===== config.mk =====
export PLATFORM = ihp-sg13g2
export DESIGN_NAME = pc_fetch_unit
export DESIGN_NICKNAME = d
export VERILOG_FILES = /design/src/rtl/mips_pkg.sv /design/src/rtl/next_pc_calc.sv /design/src/rtl/pc_fetch_unit.sv
export SDC_FILE = /design/constraint.sdc
export NUM_CORES = 1
export LEC_CHECK = 0
export BUFFER_PORTS_ARGS = -buffer_cell sg13g2_buf_4
export CAP_MARGIN = 20
export CORE_MARGIN = 17
export CORE_UTILIZATION = 50
export DETAILED_ROUTE_END_ITERATION = 6
export PLACE_DENSITY = 0.78
export SLEW_MARGIN = 0
export SYNTH_ARGS = -nofsm -noshare
export SYNTH_HDL_FRONTEND = slang
export SYNTH_HIERARCHICAL = 1
export SYNTH_SLANG_ARGS = --single-unit

===== constraint.sdc =====
create_clock -name clk -period 2.9 [get_ports clk]
set_clock_uncertainty 0.05 [all_clocks]
set_input_delay 0.145 -clock clk [delete_from_list [all_inputs] [get_ports clk]]
set_output_delay 0.145 -clock clk [all_outputs]
set_load 0.01 [all_outputs]

===== src/rtl/mips_pkg.sv =====
// mips_pkg: shared definitions for the MIPS CPU front end.
//   - opcode constants for the instruction classes the decoder recognises
//   - fetch FSM state encoding
//   - next-PC source select encoding
//   - branchOffset(): sign-extended, word-scaled branch displacement
package mips_pkg;

  localparam int PC_W = 32;

  localparam logic [5:0] OP_RTYPE = 6'b000000;
  localparam logic [5:0] OP_J     = 6'b000010;
  localparam logic [5:0] OP_BEQ   = 6'b000100;
  localparam logic [5:0] OP_LW    = 6'b100011;
  localparam logic [5:0] OP_SW    = 6'b101011;

  typedef enum logic [1:0] {
    IDLE,
    FETCH,
    HOLD
  } fetchState_t;

  typedef enum logic [1:0] {
    NPC_SEQ,
    NPC_BR,
    NPC_JMP
  } npcSel_t;

  // Branch immediate is a signed word count; turn it into a byte offset.
  function automatic logic [PC_W-1:0] branchOffset(input logic [15:0] imm);
    return {{(PC_W-18){imm[15]}}, imm, 2'b00};
  endfunction

endpackage


===== src/rtl/next_pc_calc.sv =====
// next_pc_calc: combinational next-PC selection.
// Ports:
//   pc      in  32  address of the current instruction
//   instr   in  32  current instruction word (jump target / branch immediate)
//   branch  in  1   decoder branch flag
//   jump    in  1   decoder jump flag (wins over branch)
//   zero    in  1   ALU zero flag, qualifies a branch
//   pcPlus4 out 32  pc + 4, modulo 2^32
//   nextPc  out 32  selected successor address
module next_pc_calc
  import mips_pkg::*;
(
  input  logic [PC_W-1:0] pc,
  input  logic [31:0]     instr,
  input  logic            branch,
  input  logic            jump,
  input  logic            zero,
  output logic [PC_W-1:0] pcPlus4,
  output logic [PC_W-1:0] nextPc
);

  npcSel_t npcSel;

  // The opcode field plays no part in address selection; the decoder has
  // already turned it into the branch/jump flags.
  logic unusedOpcodeBits;
  assign unusedOpcodeBits = ^instr[31:26];

  assign pcPlus4 = pc + 32'd4;

  always_comb begin
    if (jump)                npcSel = NPC_JMP;
    else if (branch && zero) npcSel = NPC_BR;
    else                     npcSel = NPC_SEQ;
  end

  // Jump keeps the 256 MB region of the delay-slot address (pcPlus4), not of pc.
  always_comb begin
    unique case (npcSel)
      NPC_JMP: nextPc = {pcPlus4[31:28], instr[25:0], 2'b00};
      NPC_BR:  nextPc = pcPlus4 + branchOffset(instr[15:0]);
      default: nextPc = pcPlus4;
    endcase
  end

endmodule


===== src/rtl/pc_fetch_unit.sv =====
// pc_fetch_unit: instruction-fetch stage. Holds the PC, reads instruction
// memory over a req/ack handshake, presents the fetched word to the decoder,
// advances the PC on completion and counts retired instructions.
// Ports:
//   clk, reset           clock; synchronous active-high reset
//   imemReq/imemAddr     read request and address (address == pc)
//   imemAck/imemData     memory response, data valid with ack
//   instr/opCode         held instruction word and its [31:26] field
//   instrValid           instr/opCode valid for execute
//   instrDone            execute finished the current instruction
//   branch/jump/zero     PC-redirect inputs, used only with instrDone in HOLD
//   pc/pcPlus4           current instruction address and pc + 4
//   retired              completed-instruction count, wraps mod 2^32
module pc_fetch_unit
  import mips_pkg::*;
#(
  parameter int                ADDR_W   = 32,
  parameter logic [ADDR_W-1:0] RESET_PC = 32'h0000_0000
) (
  input  logic              clk,
  input  logic              reset,
  output logic              imemReq,
  output logic [ADDR_W-1:0] imemAddr,
  input  logic              imemAck,
  input  logic [31:0]       imemData,
  output logic [31:0]       instr,
  output logic [5:0]        opCode,
  output logic              instrValid,
  input  logic              instrDone,
  input  logic              branch,
  input  logic              jump,
  input  logic              zero,
  output logic [ADDR_W-1:0] pc,
  output logic [ADDR_W-1:0] pcPlus4,
  output logic [31:0]       retired
);

  fetchState_t       state;
  fetchState_t       stateNext;
  logic              loadInstr;
  logic              retire;
  logic [ADDR_W-1:0] nextPc;

  next_pc_calc uNextPc (
    .pc      (pc),
    .instr   (instr),
    .branch  (branch),
    .jump    (jump),
    .zero    (zero),
    .pcPlus4 (pcPlus4),
    .nextPc  (nextPc)
  );

  // NOTE: state registers use non-blocking assignments so every flop samples
  // pre-edge values regardless of process evaluation order.
  always_ff @(posedge clk) begin
    if (reset) state <= IDLE;
    else       state <= stateNext;
  end

  // NOTE: every output of this block gets a default before the case, so no
  // path leaves a signal unassigned and no latch is inferred.
  always_comb begin
    stateNext = state;
    imemReq   = 1'b0;
    loadInstr = 1'b0;
    retire    = 1'b0;
    unique case (state)
      IDLE: stateNext = FETCH;
      FETCH: begin
        imemReq = 1'b1;
        if (imemAck) begin
          loadInstr = 1'b1;
          stateNext = HOLD;
        end
      end
      HOLD: begin
        if (instrDone) begin
          retire    = 1'b1;
          stateNext = FETCH;
        end
      end
      default: stateNext = IDLE;
    endcase
  end

  // NOTE: reset is sampled on the clock edge and has priority over every
  // update, so an ack or done coinciding with reset is simply dropped.
  always_ff @(posedge clk) begin
    if (reset) begin
      pc         <= RESET_PC;
      instr      <= '0;
      instrValid <= 1'b0;
      retired    <= '0;
    end else begin
      if (loadInstr) begin
        instr      <= imemData;
        instrValid <= 1'b1;
      end
      if (retire) begin
        pc         <= nextPc;
        retired    <= retired + 32'd1;
        instrValid <= 1'b0;
      end
    end
  end

  assign imemAddr = pc;
  assign opCode   = instr[31:26];

endmodule


===== ihp-sg13g2_excerpts/config.mk =====
# From ihp-sg13g2/config.mk (excerpt)
# A value set with ?= is a default, which the design's own settings replace.
export DONT_USE_CELLS += \
sg13g2_lgcp_1 \
sg13g2_sighold \
sg13g2_slgcp_1 \
sg13g2_dfrbp_2
export IO_PLACER_V ?= Metal2
export IO_PLACER_H ?= Metal3
export CORE_MARGIN ?= 17.5
export PLACE_DENSITY ?= 0.65
export MIN_ROUTING_LAYER    ?= Metal2
export MAX_ROUTING_LAYER    ?= Metal5

===== ihp-sg13g2_excerpts/tech.lef =====
# From ihp-sg13g2/lef/sg13g2_tech.lef (excerpt)
LAYER Metal2
  TYPE ROUTING ;
  DIRECTION VERTICAL ;
  PITCH 0.48 ;
  WIDTH 0.20 ;
END Metal2
LAYER Metal3
  TYPE ROUTING ;
  DIRECTION HORIZONTAL ;
  PITCH 0.42 ;
  WIDTH 0.20 ;
END Metal3
LAYER Metal4
  TYPE ROUTING ;
  DIRECTION VERTICAL ;
  PITCH 0.48 ;
  WIDTH 0.20 ;
END Metal4
LAYER Metal5
  TYPE ROUTING ;
  DIRECTION HORIZONTAL ;
  PITCH 0.42 ;
  WIDTH 0.20 ;
END Metal5
# From ihp-sg13g2/lef/sg13g2_stdcell.lef (excerpt)
SITE CoreSite
  CLASS CORE ;
  SIZE 0.48 BY 3.78 ;
END CoreSite

===== ihp-sg13g2_excerpts/setRC.tcl =====
# From ihp-sg13g2/setRC.tcl (excerpt)
# kohm/um and pF/um, for estimates until the routed wires are extracted.
set_layer_rc -layer Metal2 -resistance 2.53519E-03 -capacitance 1.69121E-04
set_layer_rc -layer Metal3 -resistance 1.54329E-03 -capacitance 1.82832E-04
set_layer_rc -layer Metal4 -resistance 6.31424E-04 -capacitance 1.66454E-04
set_layer_rc -layer Metal5 -resistance 6.84051E-04 -capacitance 8.57431E-05
set_wire_rc -signal -resistance 2.07259E-03 -capacitance 1.73072E-04
set_wire_rc -clock -resistance 2.48603E-03 -capacitance 1.44812E-04

===== ihp-sg13g2_excerpts/cells.lib =====
/* An excerpt, not the whole library; the values are those that the flow read. Cells: for some kinds
   of gate, the type with the most instances after synthesis (run 1). Some cells of the worst setup
   path after layout (run 1) are included. Some of that path's arcs have their delay table, in full.
   Further tables are examples, with their first few index points only. Other cells, attributes and
   tables are omitted. */
/* ihp-sg13g2/lib/sg13g2_stdcell_typ_1p20V_25C.lib */
library (sg13g2_stdcell_typ_1p20V_25C) {
  delay_model : table_lookup;
  capacitive_load_unit (1,pf);
  leakage_power_unit : "1pW";
  time_unit : "1ns";
  voltage_unit : "1V";
  nom_temperature : 25;
  nom_voltage : 1.2;
  operating_conditions (sg13g2_stdcell_typ_1p20V_25C) {
    process : 1;
    temperature : 25;
    voltage : 1.2;
  }
  power_lut_template (POWER_7x7ds1) {
    variable_1 : input_transition_time;
    variable_2 : total_output_net_capacitance;
  }
  lu_table_template (TIMING_DELAY_7x7ds1) {
    variable_1 : input_net_transition;
    variable_2 : total_output_net_capacitance;
  }
  power_lut_template (passive_POWER_7x1ds1) {
    variable_1 : input_transition_time;
  }
  cell (sg13g2_a21oi_1) {
    area : 9.072;
    cell_leakage_power : 114.477;
    pin (Y) {
      direction : "output";
      function : "!((A1*A2)+B1)";
    }
    pin (A1) {
      direction : "input";
      capacitance : 0.00301392;
    }
    pin (A2) {
      direction : "input";
      capacitance : 0.00304949;
    }
    pin (B1) {
      direction : "input";
      capacitance : 0.00287829;
    }
  }
  cell (sg13g2_buf_1) {
    area : 7.2576;
    cell_leakage_power : 110.317;
    pin (X) {
      direction : "output";
      function : "A";
    }
    pin (A) {
      direction : "input";
      capacitance : 0.00226339;
    }
  }
  cell (sg13g2_dfrbpq_1) {
    area : 48.9888;
    cell_leakage_power : 510.516;
    pin (Q) {
      direction : "output";
      function : "IQ";
    }
    pin (CLK) {
      direction : "input";
      capacitance : 0.00276968;
      internal_power () {
        rise_power (passive_POWER_7x1ds1) {
          index_1 ("0.0186, 0.0966, 0.174");
          values ( \
            "0.0110468, 0.0106605, 0.0106869" \
          );
        }
      }
    }
    pin (D) {
      direction : "input";
      capacitance : 0.00141962;
    }
    pin (RESET_B) {
      direction : "input";
      capacitance : 0.00508666;
    }
    ff (IQ,IQN) {
      clear : "RESET_B'";
      clocked_on : "CLK";
      next_state : "D";
    }
  }
  cell (sg13g2_nand2_1) {
    area : 7.2576;
    cell_leakage_power : 81.2456;
    pin (Y) {
      direction : "output";
      function : "!(A*B)";
      internal_power () {
        related_pin : "B";
        rise_power (POWER_7x7ds1) {
          index_1 ("0.0186, 0.0966, 0.174");
          index_2 ("0.001, 0.0234, 0.039");
          values ( \
            "0.00191815, 0.00206323, 0.00203896", \
            "0.00176814, 0.00192937, 0.00193448", \
            "0.00188254, 0.00186873, 0.00190522" \
          );
        }
      }
    }
    pin (A) {
      direction : "input";
      capacitance : 0.00288593;
    }
    pin (B) {
      direction : "input";
      capacitance : 0.00297812;
    }
  }
  cell (sg13g2_o21ai_1) {
    area : 9.072;
    pin (Y) {
      direction : "output";
      function : "!((A1+A2)*B1)";
      timing () {
        related_pin : "A2";
        timing_sense : negative_unate;
        timing_type : combinational;
        cell_rise (TIMING_DELAY_7x7ds1) {
          index_1 ("0.0186, 0.0966, 0.174, 0.3294, 0.6408, 1.263, 2.5074");
          index_2 ("0.001, 0.0234, 0.039, 0.0648, 0.108, 0.18, 0.3");
          values ( \
            "0.0584838, 0.216364, 0.323736, 0.501108, 0.797254, 1.29094, 2.11355", \
            "0.0878974, 0.251992, 0.359716, 0.537206, 0.834034, 1.32767, 2.1505", \
            "0.108542, 0.286795, 0.394957, 0.572486, 0.869307, 1.3633, 2.186", \
            "0.138326, 0.351492, 0.466028, 0.646014, 0.942668, 1.43697, 2.25916", \
            "0.182284, 0.454787, 0.590403, 0.787454, 1.09313, 1.58775, 2.4096", \
            "0.246029, 0.602823, 0.773941, 1.01491, 1.36082, 1.8818, 2.7062", \
            "0.341258, 0.812032, 1.03885, 1.34698, 1.78162, 2.39048, 3.28783" \
          );
        }
      }
    }
    pin (A1) {
      direction : "input";
      capacitance : 0.00337155;
    }
    pin (A2) {
      direction : "input";
      capacitance : 0.0033406;
    }
    pin (B1) {
      direction : "input";
      capacitance : 0.00320963;
    }
  }
  cell (sg13g2_xnor2_1) {
    area : 14.5152;
    pin (Y) {
      direction : "output";
      function : "!(A^B)";
      timing () {
        related_pin : "A";
        timing_sense : non_unate;
        timing_type : combinational;
        cell_rise (TIMING_DELAY_7x7ds1) {
          index_1 ("0.0186, 0.0966, 0.174, 0.3294, 0.6408, 1.263, 2.5074");
          index_2 ("0.001, 0.0234, 0.039, 0.0648, 0.108, 0.18, 0.3");
          values ( \
            "0.0543961, 0.186415, 0.276347, 0.425112, 0.673708, 1.0878, 1.77715", \
            "0.0819378, 0.218583, 0.308879, 0.457737, 0.706543, 1.12047, 1.81123", \
            "0.0990472, 0.246367, 0.337443, 0.486359, 0.735361, 1.15033, 1.8393", \
            "0.12188, 0.295512, 0.392438, 0.544284, 0.793939, 1.20834, 1.89846", \
            "0.150674, 0.374493, 0.486539, 0.652652, 0.911142, 1.32857, 2.01918", \
            "0.186094, 0.487448, 0.627663, 0.825129, 1.11529, 1.55645, 2.25615", \
            "0.232454, 0.638056, 0.827124, 1.08221, 1.43543, 1.94333, 2.70026" \
          );
        }
      }
    }
    pin (A) {
      direction : "input";
      capacitance : 0.00562179;
    }
    pin (B) {
      direction : "input";
      capacitance : 0.00508831;
    }
  }
}

**Yosys cells after proc, flatten, opt, wreduce, memory -nomap -nowiden**

Index checks and enable logic that the tools add are counted.
W data, S select, Z words.

- Register bits: 99
- Latch bits: 0
- RAM bits: 0
- ROM bits: 0
- Bits of input ports: 39
- Output and inout port bits: 168
- Logic and storage cells: 29
- Memories kept: 0

- Add/sub/neg operators: 3
- $mul: 0
- Div/mod/pow operators: 0
- Order comparisons: 0
- Equal/unequal tests: 6
- Shift-type cells: 0
- Mux-type cells: 11
- Bitwise logic cells: 0
- Reduce and logical (&&, ||, !) cells: 4

Operators with widths:

| kind | count |
|---|---|
| $pmux W32 S2 | 1 |
| $add A32 B1 Y32 const B | 1 |
| $add A32 B3 Y32 const B | 1 |
| $add A32 B32 Y32 | 1 |
| $mux W1 | 6 |
| $mux W2 | 3 |
| $pmux W2 S3 | 1 |
| $eq A2 B1 Y1 const B | 2 |
| $eq A2 B2 Y1 const B | 2 |
| $ne A2 B2 Y1 const B | 2 |
| $logic_not A2 Y1 | 1 |
| $reduce_and A2 Y1 | 1 |
| $reduce_or A2 Y1 | 1 |
| $logic_and A1 B1 Y1 | 1 |

**Depth between registers and ports, before layout**

Gate-level depths: netlist (run 1).

- Depth in word-level cells: 5
- Depth in mapped cells: 18
- Gate-level depth less buffers: 14

**By module**

Netlist (run 1), hierarchy kept.

Modules (own cells, without submodules):

| module | instances | cells each | area each (µm²) | sequential area each (µm²) |
|---|---|---|---|---|
| pc_fetch_unit | 1 | 534 | 8,807.1 | 4,849.9 |
| next_pc_calc | 1 | 561 | 5,438.9 | 0.0 |

**Worst setup path after synthesis (run 1)**

No wires, ideal clock.

- Path type: flip-flop to flip-flop
- From: register pc[4], in the netlist imemAddr[4]
- To: register pc[30], in the netlist imemAddr[30]
- Arrival time: 2.243 ns
- Setup slack: 0.481 ns
- Stages on the path, launching flop included: 16
- Buffers on the path: 2
- Cells stage by stage: dfrbpq_1 -> buf_8 -> nand4_1 -> nor4_2 -> buf_8 -> nand4_1 -> nor2_2 -> nand3_1 -> nor2_2 -> nand2_1 -> xnor2_1 -> nand4_1 -> o21ai_1 -> xnor2_1 -> nand2_1 -> a21oi_1

- Longest elaborated chain between the ends: 3

Ends and longest elaborated chain:

| what | RTL line | source |
|---|---|---|
| start: declaration | pc_fetch_unit.sv:33 | `output logic [ADDR_W-1:0] pc,` |
| start signal: assignment | pc_fetch_unit.sv:101 | `pc <= nextPc;` |
| $add A32 B3 Y32 | next_pc_calc.sv:29 | `assign pcPlus4 = pc + 32'd4;` |
| named net pcPlus4[29] | pc_fetch_unit.sv:34 | `output logic [ADDR_W-1:0] pcPlus4,` |
| $add A32 B32 Y32 | next_pc_calc.sv:41 | `NPC_BR: nextPc = pcPlus4 + branchOffset(instr[15:0]);` |
| $pmux W32 S2 | next_pc_calc.sv:39 | `unique case (npcSel)` |
| named net nextPc[30] | pc_fetch_unit.sv:42 | `logic [ADDR_W-1:0] nextPc;` |

The timed path passes the listed nets, and every way through them passes these cells.
A chain may end at the register's enable or synchronous reset.

**Final worst setup path (run 1)**

- From: register pc[2], in the netlist imemAddr[2]
- To: register pc[18], in the netlist imemAddr[18]

- Longest elaborated chain between the ends: 3

Ends and longest elaborated chain:

| what | RTL line |
|---|---|
| $add A32 B3 Y32 * | next_pc_calc.sv:29 |
| $add A32 B32 Y32 | next_pc_calc.sv:41 |
| $pmux W32 S2 * | next_pc_calc.sv:39 |
| named net nextPc[18] | pc_fetch_unit.sv:42 |

Mark *: on every way through the listed nets, which the timed path passes. The rest lies on a longest branch.

**The excerpt's cells in the synthesized netlist (run 1)**

Instances and area:

| cell | count | area (µm²) |
|---|---|---|
| nand2_1 | 194 | 1,408.0 |
| a21oi_1 | 113 | 1,025.1 |
| buf_1 | 103 | 747.5 |
| dfrbpq_1 | 99 | 4,849.9 |
| o21ai_1 | 75 | 680.4 |
| xnor2_1 | 37 | 537.1 |
| other types (32) | 474 | 4,998.0 |
| all cells | 1,095 | 14,246.0 |

**Slew, load and delay along the final worst setup path (run 1)**

Extracted parasitics: loads include the wires, and delays are computed at the effective capacitance, not at the whole load.

- Path type: flip-flop to flip-flop
- Launch clock arrival: 0.3027 ns

Arc by arc:

| cell | timing arc | transitions | input wire delay (ns) | input slew (ns) | fanout | output load (pF) | arc delay (ns) | arrival at the output (ns) |
|---|---|---|---|---|---|---|---|---|
| dfrbpq_1 | CLK to Q | rise to rise | 0.0000 | 0.0292 | 3 | 0.0117 | 0.1925 | 0.4952 |
| buf_1 | A to X | rise to rise | 0.0001 | 0.0565 | 7 | 0.0327 | 0.1574 | 0.6527 |
| and4_1 | A to X | rise to rise | 0.0000 | 0.1387 | 6 | 0.0281 | 0.2547 | 0.9075 |
| nand4_1 | C to Y | rise to fall | 0.0006 | 0.1319 | 4 | 0.0229 | 0.2949 | 1.2030 |
| xnor2_1 | A to Y | fall to rise | 0.0004 | 0.2873 | 4 | 0.0171 | 0.2352 | 1.4386 |
| inv_1 | A to Y | rise to fall | 0.0003 | 0.1906 | 3 | 0.0144 | 0.1150 | 1.5540 |
| a21oi_1 | A2 to Y | fall to rise | 0.0001 | 0.0863 | 2 | 0.0111 | 0.1408 | 1.6949 |
| a21oi_2 | A2 to Y | rise to fall | 0.0001 | 0.1182 | 5 | 0.0287 | 0.1403 | 1.8353 |
| nor3_1 | B to Y | fall to rise | 0.0007 | 0.1061 | 5 | 0.0252 | 0.3174 | 2.1534 |
| a21oi_1 | A2 to Y | rise to fall | 0.0007 | 0.3392 | 1 | 0.0041 | 0.1388 | 2.2928 |
| a221oi_1 | C1 to Y | fall to rise | 0.0000 | 0.0824 | 1 | 0.0092 | 0.1465 | 2.4394 |
| xor2_1 | B to X | rise to fall | 0.0001 | 0.1791 | 1 | 0.0048 | 0.1092 | 2.5486 |
| o21ai_1 | A2 to Y | fall to rise | 0.0000 | 0.0743 | 1 | 0.0046 | 0.1053 | 2.6540 |
| nand2_1 | A to Y | rise to fall | 0.0000 | 0.0905 | 1 | 0.0039 | 0.0657 | 2.7198 |
| a21oi_1 | A1 to Y | fall to rise | 0.0000 | 0.0516 | 1 | 0.0024 | 0.0661 | 2.7860 |

- Arrival time: 2.7860 ns
- Data required time: 3.0194 ns
- Setup slack: 0.2334 ns

==> results of run 1 <==
==> cell families (layout without fill, tap and decap cells) <==
kind of cell	Yosys count	in the layout	synth area share, %
and+or+nand+nor	491	491	30.40
other	1	99	0.05094
DFF	99	99	34.04
AOI/OAI and AO/OA	230	230	15.64
xor gates and xnor gates	53	53	5.400
buffers and inverters	185	436	9.743
muxes	36	36	4.725
==> layer usage <==
layer,GRT usage (%),part of all wire [%],vias to the layer above
Metal5,0,0.076,-
Metal4,0.1619,4.6,5
Metal3,16.42,42,276
Metal2,29.58,54,3794
Metal1,-,-,4326
==> area by class of cell <==
type	count	area (um^2)	share of cell area [%]
timing repair buffer	345	4297	22.58
tie	99	718.5	3.776
sequential	99	4850	25.49
multi-input combinational	810	8002	42.06
clock buffer	17	749.3	3.939
inverter	61	339.3	1.783
clock inverter	13	70.76	0.3719
==> synth_stat cells (all sizes together) <==
master and instances:
buf 124, nand2b 15, a21oi 115, and2 14
a22oi 17, nor2b 22, or2 9, and3 10
or4 4, or3 10, xnor2 37, a21o 14
nand4 24, nand3 38, mux4 1, nor2 93
nand3b 5, nand2 194, tiehi 1, a221oi 9
inv 61, nor4 17, xor2 16, mux2 35
nor3 30, and4 6, o21ai 75, dfrbpq 99
==> critical path: cells and delay by family, from the launching register on <==
kind	cells	cell delay, ns
flip-flops	1	0.19
AND/OR/NAND/NOR	4	0.93
AO/OA/AOI/OAI	6	0.75
buffers and inverters	2	0.28
XOR/XNOR	2	0.35
==> flip-flops by register name, summed over array words and instances, names as in the netlist <==
| register | flops |
|---|---|
| instr | 32 |
| imemAddr | 32 |
| state | 2 |
| instrValid | 1 |
| retired | 32 |
==> stage by stage <==
stage | total power [mW] | hold slack, ns | area (um^2) | setup WS (ns) | utilization, %
2_1_floorplan | 2.038 | 0.2008 | 14960 | 0.4812 | -
3_3_place_gp | 2.145 | 0.2554 | 17640 | 0.3250 | 62.95
3_5_place_dp | 2.148 | 0.2550 | 17640 | 0.2648 | 62.95
4_1_cts | 3.447 | 0.01249 | 18980 | 0.2346 | 67.74
5_1_grt | 3.534 | 0.02681 | 19030 | 0.007661 | 67.90
6_report | 3.427 | 0.02905 | 19030 | 0.2334 | 67.90
==> timing repair <==
| action | in CTS | in global routing |
|---|---|---|
| setup buffers | 0 | 5 |
| hold endpoints to repair | 32 | 0 |
| setup endpoints to repair | 0 | 6 |
| hold buffers | 32 | 0 |
==> path summary, 6_finish.rpt <==
kind | from | slack, ns | depth (start not counted) | endpoint
setup / recovery | imemAddr[2] | 0.23 | 14 | imemAddr[18]
setup reg to reg | imemAddr[2] | 0.23 | 14 | imemAddr[18]
hold reg to reg | instrValid | 0.26 | 2 | instrValid
hold / removal | instrDone | 0.03 | 3 | state[1]
==> power by group <==
| group | switching [mW] | internal, mW |
|---|---|---|
| combinational | 0.140 | 0.122 |
| clock | 0.425 | 0.839 |
| sequential | 0.0193 | 1.88 |
==> cell usage in the layout (no fill, tap or decap), types with 2 or more instances in the layout <==
cell type	netlist	routed
dfrbpq_1	99	99
a221oi_1	9	9
nand3b_1	5	5
nand4_1	24	24
xnor2_1	37	37
buf_16	1	16
nand2b_1	15	15
o21ai_1	75	75
and3_1	10	10
a21oi_2	2	2
a21oi_1	113	113
mux2_1	35	35
nor2b_1	22	22
inv_1	59	72
tiehi	1	99
buf_4	3	207
or3_1	10	10
nand3_1	38	38
nor2_2	2	2
or2_1	9	9
dlygate4sd3_1	0	32
xor2_1	16	16
nor4_1	8	8
or4_1	4	4
nor3_2	10	10
and4_1	6	6
nand2_1	194	194
buf_1	103	106
nor3_1	20	20
a21o_1	14	14
a22oi_1	17	17
nor4_2	9	9
and2_1	14	14
nor2_1	91	91
==> flow_summary.toml, run 1 <==
[placement]
numPortBuffers = 206
detail_placement_hpwl_um = 27690
gpl.final_weighted_congestion = 0.5424
place_inst = 1377

[cells_and_area]
syn2layout_area_growth_pct = 33.55
finish.cell_count_without_fillers = 1444
finalNetCount = 1472
drive_above_1_share_pct = 17.24
insertedDiodeCount = 0
n_fill_cell = 1440

[floorplan]
die-area_um2 = 41130
num_io_pins = 207
die_y_um = 202.8
tapCellCount = 0
die_x_um = 202.8
fp.coreArea_um2 = 28020
initial_core_util_pct = 50.84
rows = 44

[synthesis]
ys_seq_area_share_pct = 34.04
synth.distinct_cells = 38
synth.top_cells.by_area = "dfrbpq_1 34%, nand2_1 9.9%, a21oi_1 7.2%"
synth_top_area_share_pct = 34.04
syn_avg_cell_area_um2 = 13.01
synth_cells = 1095
ys.warnings.count = 4
netlist_area_um2 = 14250
synth_top_cell_by_area = "dfrbpq_1"
synth-seq-cells = 99

[setup_path]
category_of_the_worst_setup_path_capture_point = "register"
critPathMostFrequentCell = "a21oi_1"
timing.critical_path.required_ns = 3.02
critical_path.slowest_cell = "nor3_1"
path_class = "register to register"
startpoint_type = "register"
timing.critical_path.arrival_ns = 2.79
critPathMaxStageDelay_ns = 0.32
cp_cell_sequence = "buf_1 -> and4_1 -> nand4_1 -> xnor2_1 -> inv_1 -> a21oi_1 -> a21oi_2 -> nor3_1 -> a21oi_1 -> a221oi_1 -> xor2_1 -> o21ai_1 -> nand2_1 -> a21oi_1"
critical_path.max_fanout = 7

[routing]
drc = 0
wl_metal3_um = 14370
wl_metal2_um = 18450
drt-total-wl_um = 34440
metal4_wirelength_um = 1588
detail_route.iter0.violations = 593
via_per_inst = 5.818
avgRoutedWirePerCell_um = 23.85
drt-pass1-iter-count = 6
via_count = 8401
ant_nets = 0

[cts]
cts_resized = 0
clock_sink_count = 99
worstSkewPairLatency_ns = 0.30
clockRootBuffer = "buf_8"
cts_made_buffers = 17
h-tree-depth = 4
clock_path_buffers = 2
cts_tree = "done"
clk_pin_slew_worst_paths_ns = 0.03

[sta]
final-setup-viol-count = 0
max_slew_margin_pct = 78.89
min_period_ns = 2.667
timing.fmax_mhz = 375.0
timing_hold_violations_final = 0
drv_slew = 0
min_period_over_period_pct = 91.95
tightest_slew_ns = 0.5293
fanout_violations = 1
grt_setup_unrepaired = "no"
totalNegativeSetupSlack_ns = 0

[power_and_ir_drop]
power_leakage_nw = 691.0
p_per_area_nw_per_um2 = 180.1
worst_ir_drop_vdd_v = 0.005503

[global_route]
grt_first_pass_wirelength_um = 54320
antenna_found_initial = 0
pin_count_of_the_biggest_net_entering_global_routing = 17
overflow = 0
number_of_global_route_vias_before_repair = 8192
global_route.usage.total_pct = 11.15

[flow_run]
reported_max_cap_violation_count = 0

[status]
violations = "max-fanout violations"
run_status = "finished with violations"

[min_path]
hold_class = "primary input to register"
(Power assumes the default switching activity.)
==> run 2: changes to the inputs <==
ABC_AREA = 1   (was unset)
PLACE_DENSITY = 0.8   (was 0.78)
==> run 2 against run 1 <==
  * The run ends with max-fanout violations, negative setup slack unresolved
  * Utilization increased by 11 points
  * Sequential cell count unchanged
  * Non-clock buffer count increased by 136
  * Synthesized cell count decreased by 15%
  * Critical path depth increased by 14
  * Sequential share of layout area increased by 1.0 points
  * Routed wire length increased by 4.8%
  * Critical path type unchanged
  * Critical endpoint is now imemAddr[29]
  * Highest routed layer unchanged
==> flow_summary.toml, run 2 <==
[status]
run_status = "finished with violations"
violations = "max-fanout violations, negative setup slack"

[synthesis]
most_frequent_cell_after_synthesis = "inv_1"
synth_commonest_cells = "156 x inv_1, 105 x nand2_1, 99 x dfrbpq_1"
synth_top_cell_by_area = "dfrbpq_1"
syn_avg_cell_area_um2 = 12.65
post_synth_and_or_nand_nor_area_fraction_pct = 24.62
synth_cells = 933
synth_compound_gate_area_share_pct = 16.75
netlist_area_um2 = 11800
synth_comb_area_leader = "simple AND/OR/NAND/NOR gates"
synth-seq-cells = 99
synth_top_area_share_pct = 41.11
area_share_of_xor_xnor_cells_in_the_synthesized_design_pct = 5.044
ys_seq_area_share_pct = 41.11
synth.top_cells.by_area = "dfrbpq_1 41%, inv_1 7.2%, o21ai_1 7.2%"
synth_ff_type = "dfrbpq_1"
synthMuxAreaShare_pct = 0
ys.warnings.count = 4
synth.distinct_cells = 31

[setup_path]
timing.critical_path.required_ns = 3.03
critical_path.slowest_cell = "xor2_1"
timing.critical_path.arrival_ns = 3.50
path_class = "register to register"
critPathMaxStageDelay_ns = 0.21
startpoint_type = "register"
critPathMostFrequentCell = "nand2_2"
critical_path.max_fanout = 3
category_of_the_worst_setup_path_capture_point = "register"

[sta]
fanout_violations = 1
min_period_over_period_pct = 116.2
tightest_slew_ns = 0.2971
timing.fmax_mhz = 296.9
grt_setup_unrepaired = "yes"
layout_setup_ws_ns = -0.4687
timing_hold_violations_final = 0
final-setup-viol-count = 23
drv_slew = 0
max_slew_margin_pct = 88.15
totalNegativeSetupSlack_ns = -7.526
hold_ws_ns = 0.01159
min_period_ns = 3.369

[cts]
clockRootBuffer = "buf_8"
clock_sink_count = 99
clk_pin_slew_worst_paths_ns = 0.03
h-tree-depth = 4
worstSkewPairLatency_ns = 0.31
cts_tree = "done"
clock_path_buffers = 2
cts_made_buffers = 17

[cells_and_area]
layout_commonest_cell = "buf_1"
finish.cell_count_without_fillers = 1463
mostFrequentLayoutCells = "229 x buf_1, 202 x buf_4, 162 x inv_1"
finalNetCount = 1491
drive_above_1_share_pct = 22.28
syn2layout_area_growth_pct = 55.24
insertedDiodeCount = 0

[global_route]
global_route.usage.total_pct = 12.81
grt_first_pass_wirelength_um = 52880
pin_count_of_the_biggest_net_entering_global_routing = 17
antenna_found_initial = 0
overflow = 0
number_of_global_route_vias_before_repair = 7735

[power_and_ir_drop]
worst_ir_drop_vdd_v = 0.003363
p_per_area_nw_per_um2 = 200.2
totalPowerFinal_mw = 3.667
power_leakage_nw = 462.0

[floorplan]
fp.coreArea_um2 = 23150
initial_core_util_pct = 50.96
num_io_pins = 207
die_x_um = 187.6
tapCellCount = 0
rows = 40
die_y_um = 187.6
die-area_um2 = 35200

[routing]
via_per_inst = 5.648
via_count = 8263
avgRoutedWirePerCell_um = 24.67
ant_nets = 0
drt-total-wl_um = 36100
detail_route.iter0.violations = 657
drt-pass1-iter-count = 5
drc = 0

[min_path]
hold_class = "primary input to register"

[placement]
detail_placement_hpwl_um = 23690
numPortBuffers = 206
worst_slack_at_placement_ns = -0.1508
gpl.final_weighted_congestion = 0.5705
place_inst = 1282

[flow_run]
reported_max_cap_violation_count = 0
## run 2: power breakdown
part / total [mW] / internal [mW] / switching (mW)
Clock: 1.28 / 0.840 / 0.441
Sequential: 1.94 / 1.91 / 0.0353
Combinational: 0.442 / 0.205 / 0.236
## run 2: final timing paths
path / startpoint / end / slack (ns) / cells after the start
min reg2reg: retired[31] / retired[31] / 0.24 / 1
max: imemAddr[3] / imemAddr[29] / -0.47 / 28
min: imemData[29] / instr[29] / 0.01 / 3
max reg2reg: imemAddr[3] / imemAddr[29] / -0.47 / 28
## run 2: final cells by class
| type | instances | area (um^2) |
|---|---|---|
| inverter | 158 | 883.6 |
| clock buffer | 17 | 749.3 |
| fill | 960 | 4835 |
| clock inverter | 13 | 70.76 |
| multi-input combinational | 596 | 5681 |
| timing repair buffer | 481 | 5360 |
| sequential | 99 | 4854 |
| tie | 99 | 718.5 |
## run 2: critical path: cells and delay by family (launching register included)
| family | cells | cell delay [ns] |
|---|---|---|
| flip-flops | 1 | 0.18 |
| XOR/XNOR | 3 | 0.44 |
| AND/OR/NAND/NOR | 20 | 2.03 |
| AO/OA/AOI/OAI | 3 | 0.27 |
| buffers and inverters | 2 | 0.25 |
## run 2: per-stage QoR
step	util [%]	cell area [um^2]
final	79.11	18320
after global placement	68.38	15830
after floorplan	-	12540
after CTS	78.00	18060
after global routing	79.11	18320
after detailed placement	68.38	15830
## run 2: routing by layer
metal,track usage (%),vias to the layer above,wire length [um]
Metal2,34.33,3771,18860
Metal3,17.87,495,14140
Metal1,-,3988,-
Metal5,0,-,91
Metal4,1.160,9,3002
## run 2: cell families (layout without fill, tap and decap cells)
family | after synthesis | after routing
AND/OR/NAND/NOR | 343 | 343
flip-flops | 99 | 99
AO/OA/AOI/OAI | 212 | 212
buffers and inverters | 237 | 669
XOR/XNOR | 41 | 41
other | 1 | 99
## run 2: repair_timing
item / CTS / global route
pin swaps: 13 / 33
hold buffers: 29 / 2
setup buffers: 119 / 44
endpoints found under the hold margin: 29 / 2
endpoints found under the setup margin: 11 / 31
gates resized for setup: 26 / 48
==> run 3: changes to the inputs <==
BUFFER_PORTS_ARGS = unset   (was -buffer_cell sg13g2_buf_4)
DONT_BUFFER_PORTS = 1   (was unset)
PLACE_DENSITY = 0.7   (was 0.8)
==> run 3 against run 2 <==
  * The flow finishes with violations (negative hold slack, max-fanout violations, negative setup slack)
  * Highest routed layer unchanged
  * Sequential cell count did not move
  * Via count fell by 10%
  * Design area fell by 13%
  * Non-clock buffer count down 140
  * Routed wire length fell by 16%
  * Combinational power fell by 30%
  * Critical path type unchanged
  * First-iteration DRC count down 17%
  * Power is 3.6% lower
  * Largest cell class unchanged
  * Critical endpoint is now imemAddr[31]
==> flow_summary.toml, run 3 (synthesized netlist as in run 2, its figures left out) <==
[cells_and_area]
utilization_pct = 68.50
layout_commonest_cell = "buf_1"
finish.cell_count_without_fillers = 1323
drive_above_1_share_pct = 8.768
mostFrequentLayoutCells = "280 x buf_1, 167 x inv_1, 99 x tiehi"
syn2layout_area_growth_pct = 34.40
finalNetCount = 1351
insertedDiodeCount = 0

[floorplan]
die_y_um = 187.6
rows = 40
initial_core_util_pct = 50.96
die-area_um2 = 35200
die_x_um = 187.6
tapCellCount = 0
fp.coreArea_um2 = 23150
num_io_pins = 207

[setup_path]
worstReg2RegEnd = "imemAddr[31]"
category_of_the_worst_setup_path_capture_point = "register"
regToRegStartpoint = "imemAddr[3]"
timing.critical_path.arrival_ns = 3.26
worst_path_dominant_cell_family = "simple AND/OR/NAND/NOR gates"
critPathMostFrequentCell = "nand3_1"
path_class = "register to register"
r2r_cells = 30
critical_path.max_fanout = 3
ff2ff_setup_slack_ns = -0.24
timing.critical_path.required_ns = 3.02
critical_path.slowest_cell = "dfrbpq_1"
path_buf_inv = 2
critPathMaxStageDelay_ns = 0.18
startpoint_type = "register"

[status]
violations = "negative hold slack, max-fanout violations, negative setup slack"
run_status = "finished with violations"

[routing]
detail_route.iter0.violations = 548
ant_nets = 0
via_per_inst = 5.601
via_count = 7410
drc = 0
avgRoutedWirePerCell_um = 22.84
drt-pass1-iter-count = 5
drt-total-wl_um = 30220

[global_route]
pin_count_of_the_biggest_net_entering_global_routing = 33
antenna_found_initial = 0
grt_first_pass_wirelength_um = 46780
overflow = 0
number_of_global_route_vias_before_repair = 7038
global_route.usage.total_pct = 11.32

[cts]
worstSkewPairLatency_ns = 0.30
cts_tree = "done"
clockRootBuffer = "buf_8"
cts_made_buffers = 17
clock_sink_count = 99
h-tree-depth = 4
clk_pin_slew_worst_paths_ns = 0.03
clock_path_buffers = 2

[sta]
timing.fmax_mhz = 318.6
grt_setup_unrepaired = "yes"
fanout_violations = 1
final-setup-viol-count = 20
tightest_slew_ns = 0.5474
min_period_over_period_pct = 108.2
max_slew_margin_pct = 78.17
layout_setup_ws_ns = -0.2387
hold_ws_ns = -0.002925
timing_hold_violations_final = 1
drv_slew = 0
min_period_ns = 3.139

[min_path]
min_to = "imemAddr[1]"
hold_path_startpoint = "jump"
worstHoldPathCells = 3
hold_class = "primary input to register"

[power_and_ir_drop]
p_per_area_nw_per_um2 = 222.9
worst_ir_drop_vdd_v = 0.003766
power_leakage_nw = 552.7

[placement]
numPortBuffers = 0
place_inst = 1099
gpl.final_weighted_congestion = 0.5164
detail_placement_hpwl_um = 20180

[flow_run]
reported_max_cap_violation_count = 0
==> run 3: cell type report <==
cell class	instances	area [um^2]
Timing Repair Buffer	341	2945
Clock buffer	17	749.3
Multi-Input combinational cell	596	5648
Fill cell	1143	7294
Clock inverter	13	70.76
Sequential cell	99	4852
Inverter	158	874.5
Tie cell	99	718.5
==> run 3: what timing repair did <==
action,CTS,global route
hold endpoints to repair,64,0
setup endpoints to repair,13,28
hold buffers,36,0
pin swaps,21,31
setup buffers,179,30
gates resized for setup,27,44
==> run 3: metal layers <==
layer,routed length (um),global-route usage (%),up-vias
Metal1,-,-,3712
Metal2,15450,29.53,3331
Metal3,12220,16.17,365
Metal4,2532,1.336,2
Metal5,18,0,-
==> run 3: stage by stage <==
stage                     total power [mW]  setup TNS, ns  hold slack, ns  instance area (um^2)  setup slack, ns
after floorplan                      2.142         -1.425          0.2238                 12540          -0.3096
after global placement               2.201        -0.2450          0.1598                 13010         -0.06539
after detailed placement             2.207        -0.9306          0.1636                 13010          -0.1801
after CTS                            3.531         -2.573        0.002528                 15570          -0.2723
after global routing                 3.649         -9.074         0.02023                 15860          -0.5661
final                                3.535         -2.705       -0.002925                 15860          -0.2387
==> run 3: worst max-delay path by stage <==
stage                           start  depth (start not counted)            to
after floorplan           imemAddr[2]                         29  imemAddr[31]
after global placement    imemAddr[2]                         34  imemAddr[30]
after detailed placement  imemAddr[3]                         28  imemAddr[29]
after CTS                 imemAddr[2]                         26   pcPlus4[31]
after global routing      imemAddr[3]                         30  imemAddr[31]
final                     imemAddr[3]                         30  imemAddr[31]
==> run 3: power by group <==
part | internal [mW] | switching [mW] | total (mW)
clock | 0.839 | 0.429 | 1.27
sequential | 1.91 | 0.0485 | 1.96
combinational | 0.126 | 0.183 | 0.309
total | 2.87 | 0.661 | 3.53
==> run 3: worst register-to-register path, delay by kind of cell (launching register included) <==
family | cells | stage delay [ns]
XOR/XNOR | 2 | 0.31
buffers and inverters | 2 | 0.16
AND/OR/NAND/NOR | 24 | 2.19
AO/OA/AOI/OAI | 2 | 0.14
flip-flops | 1 | 0.18
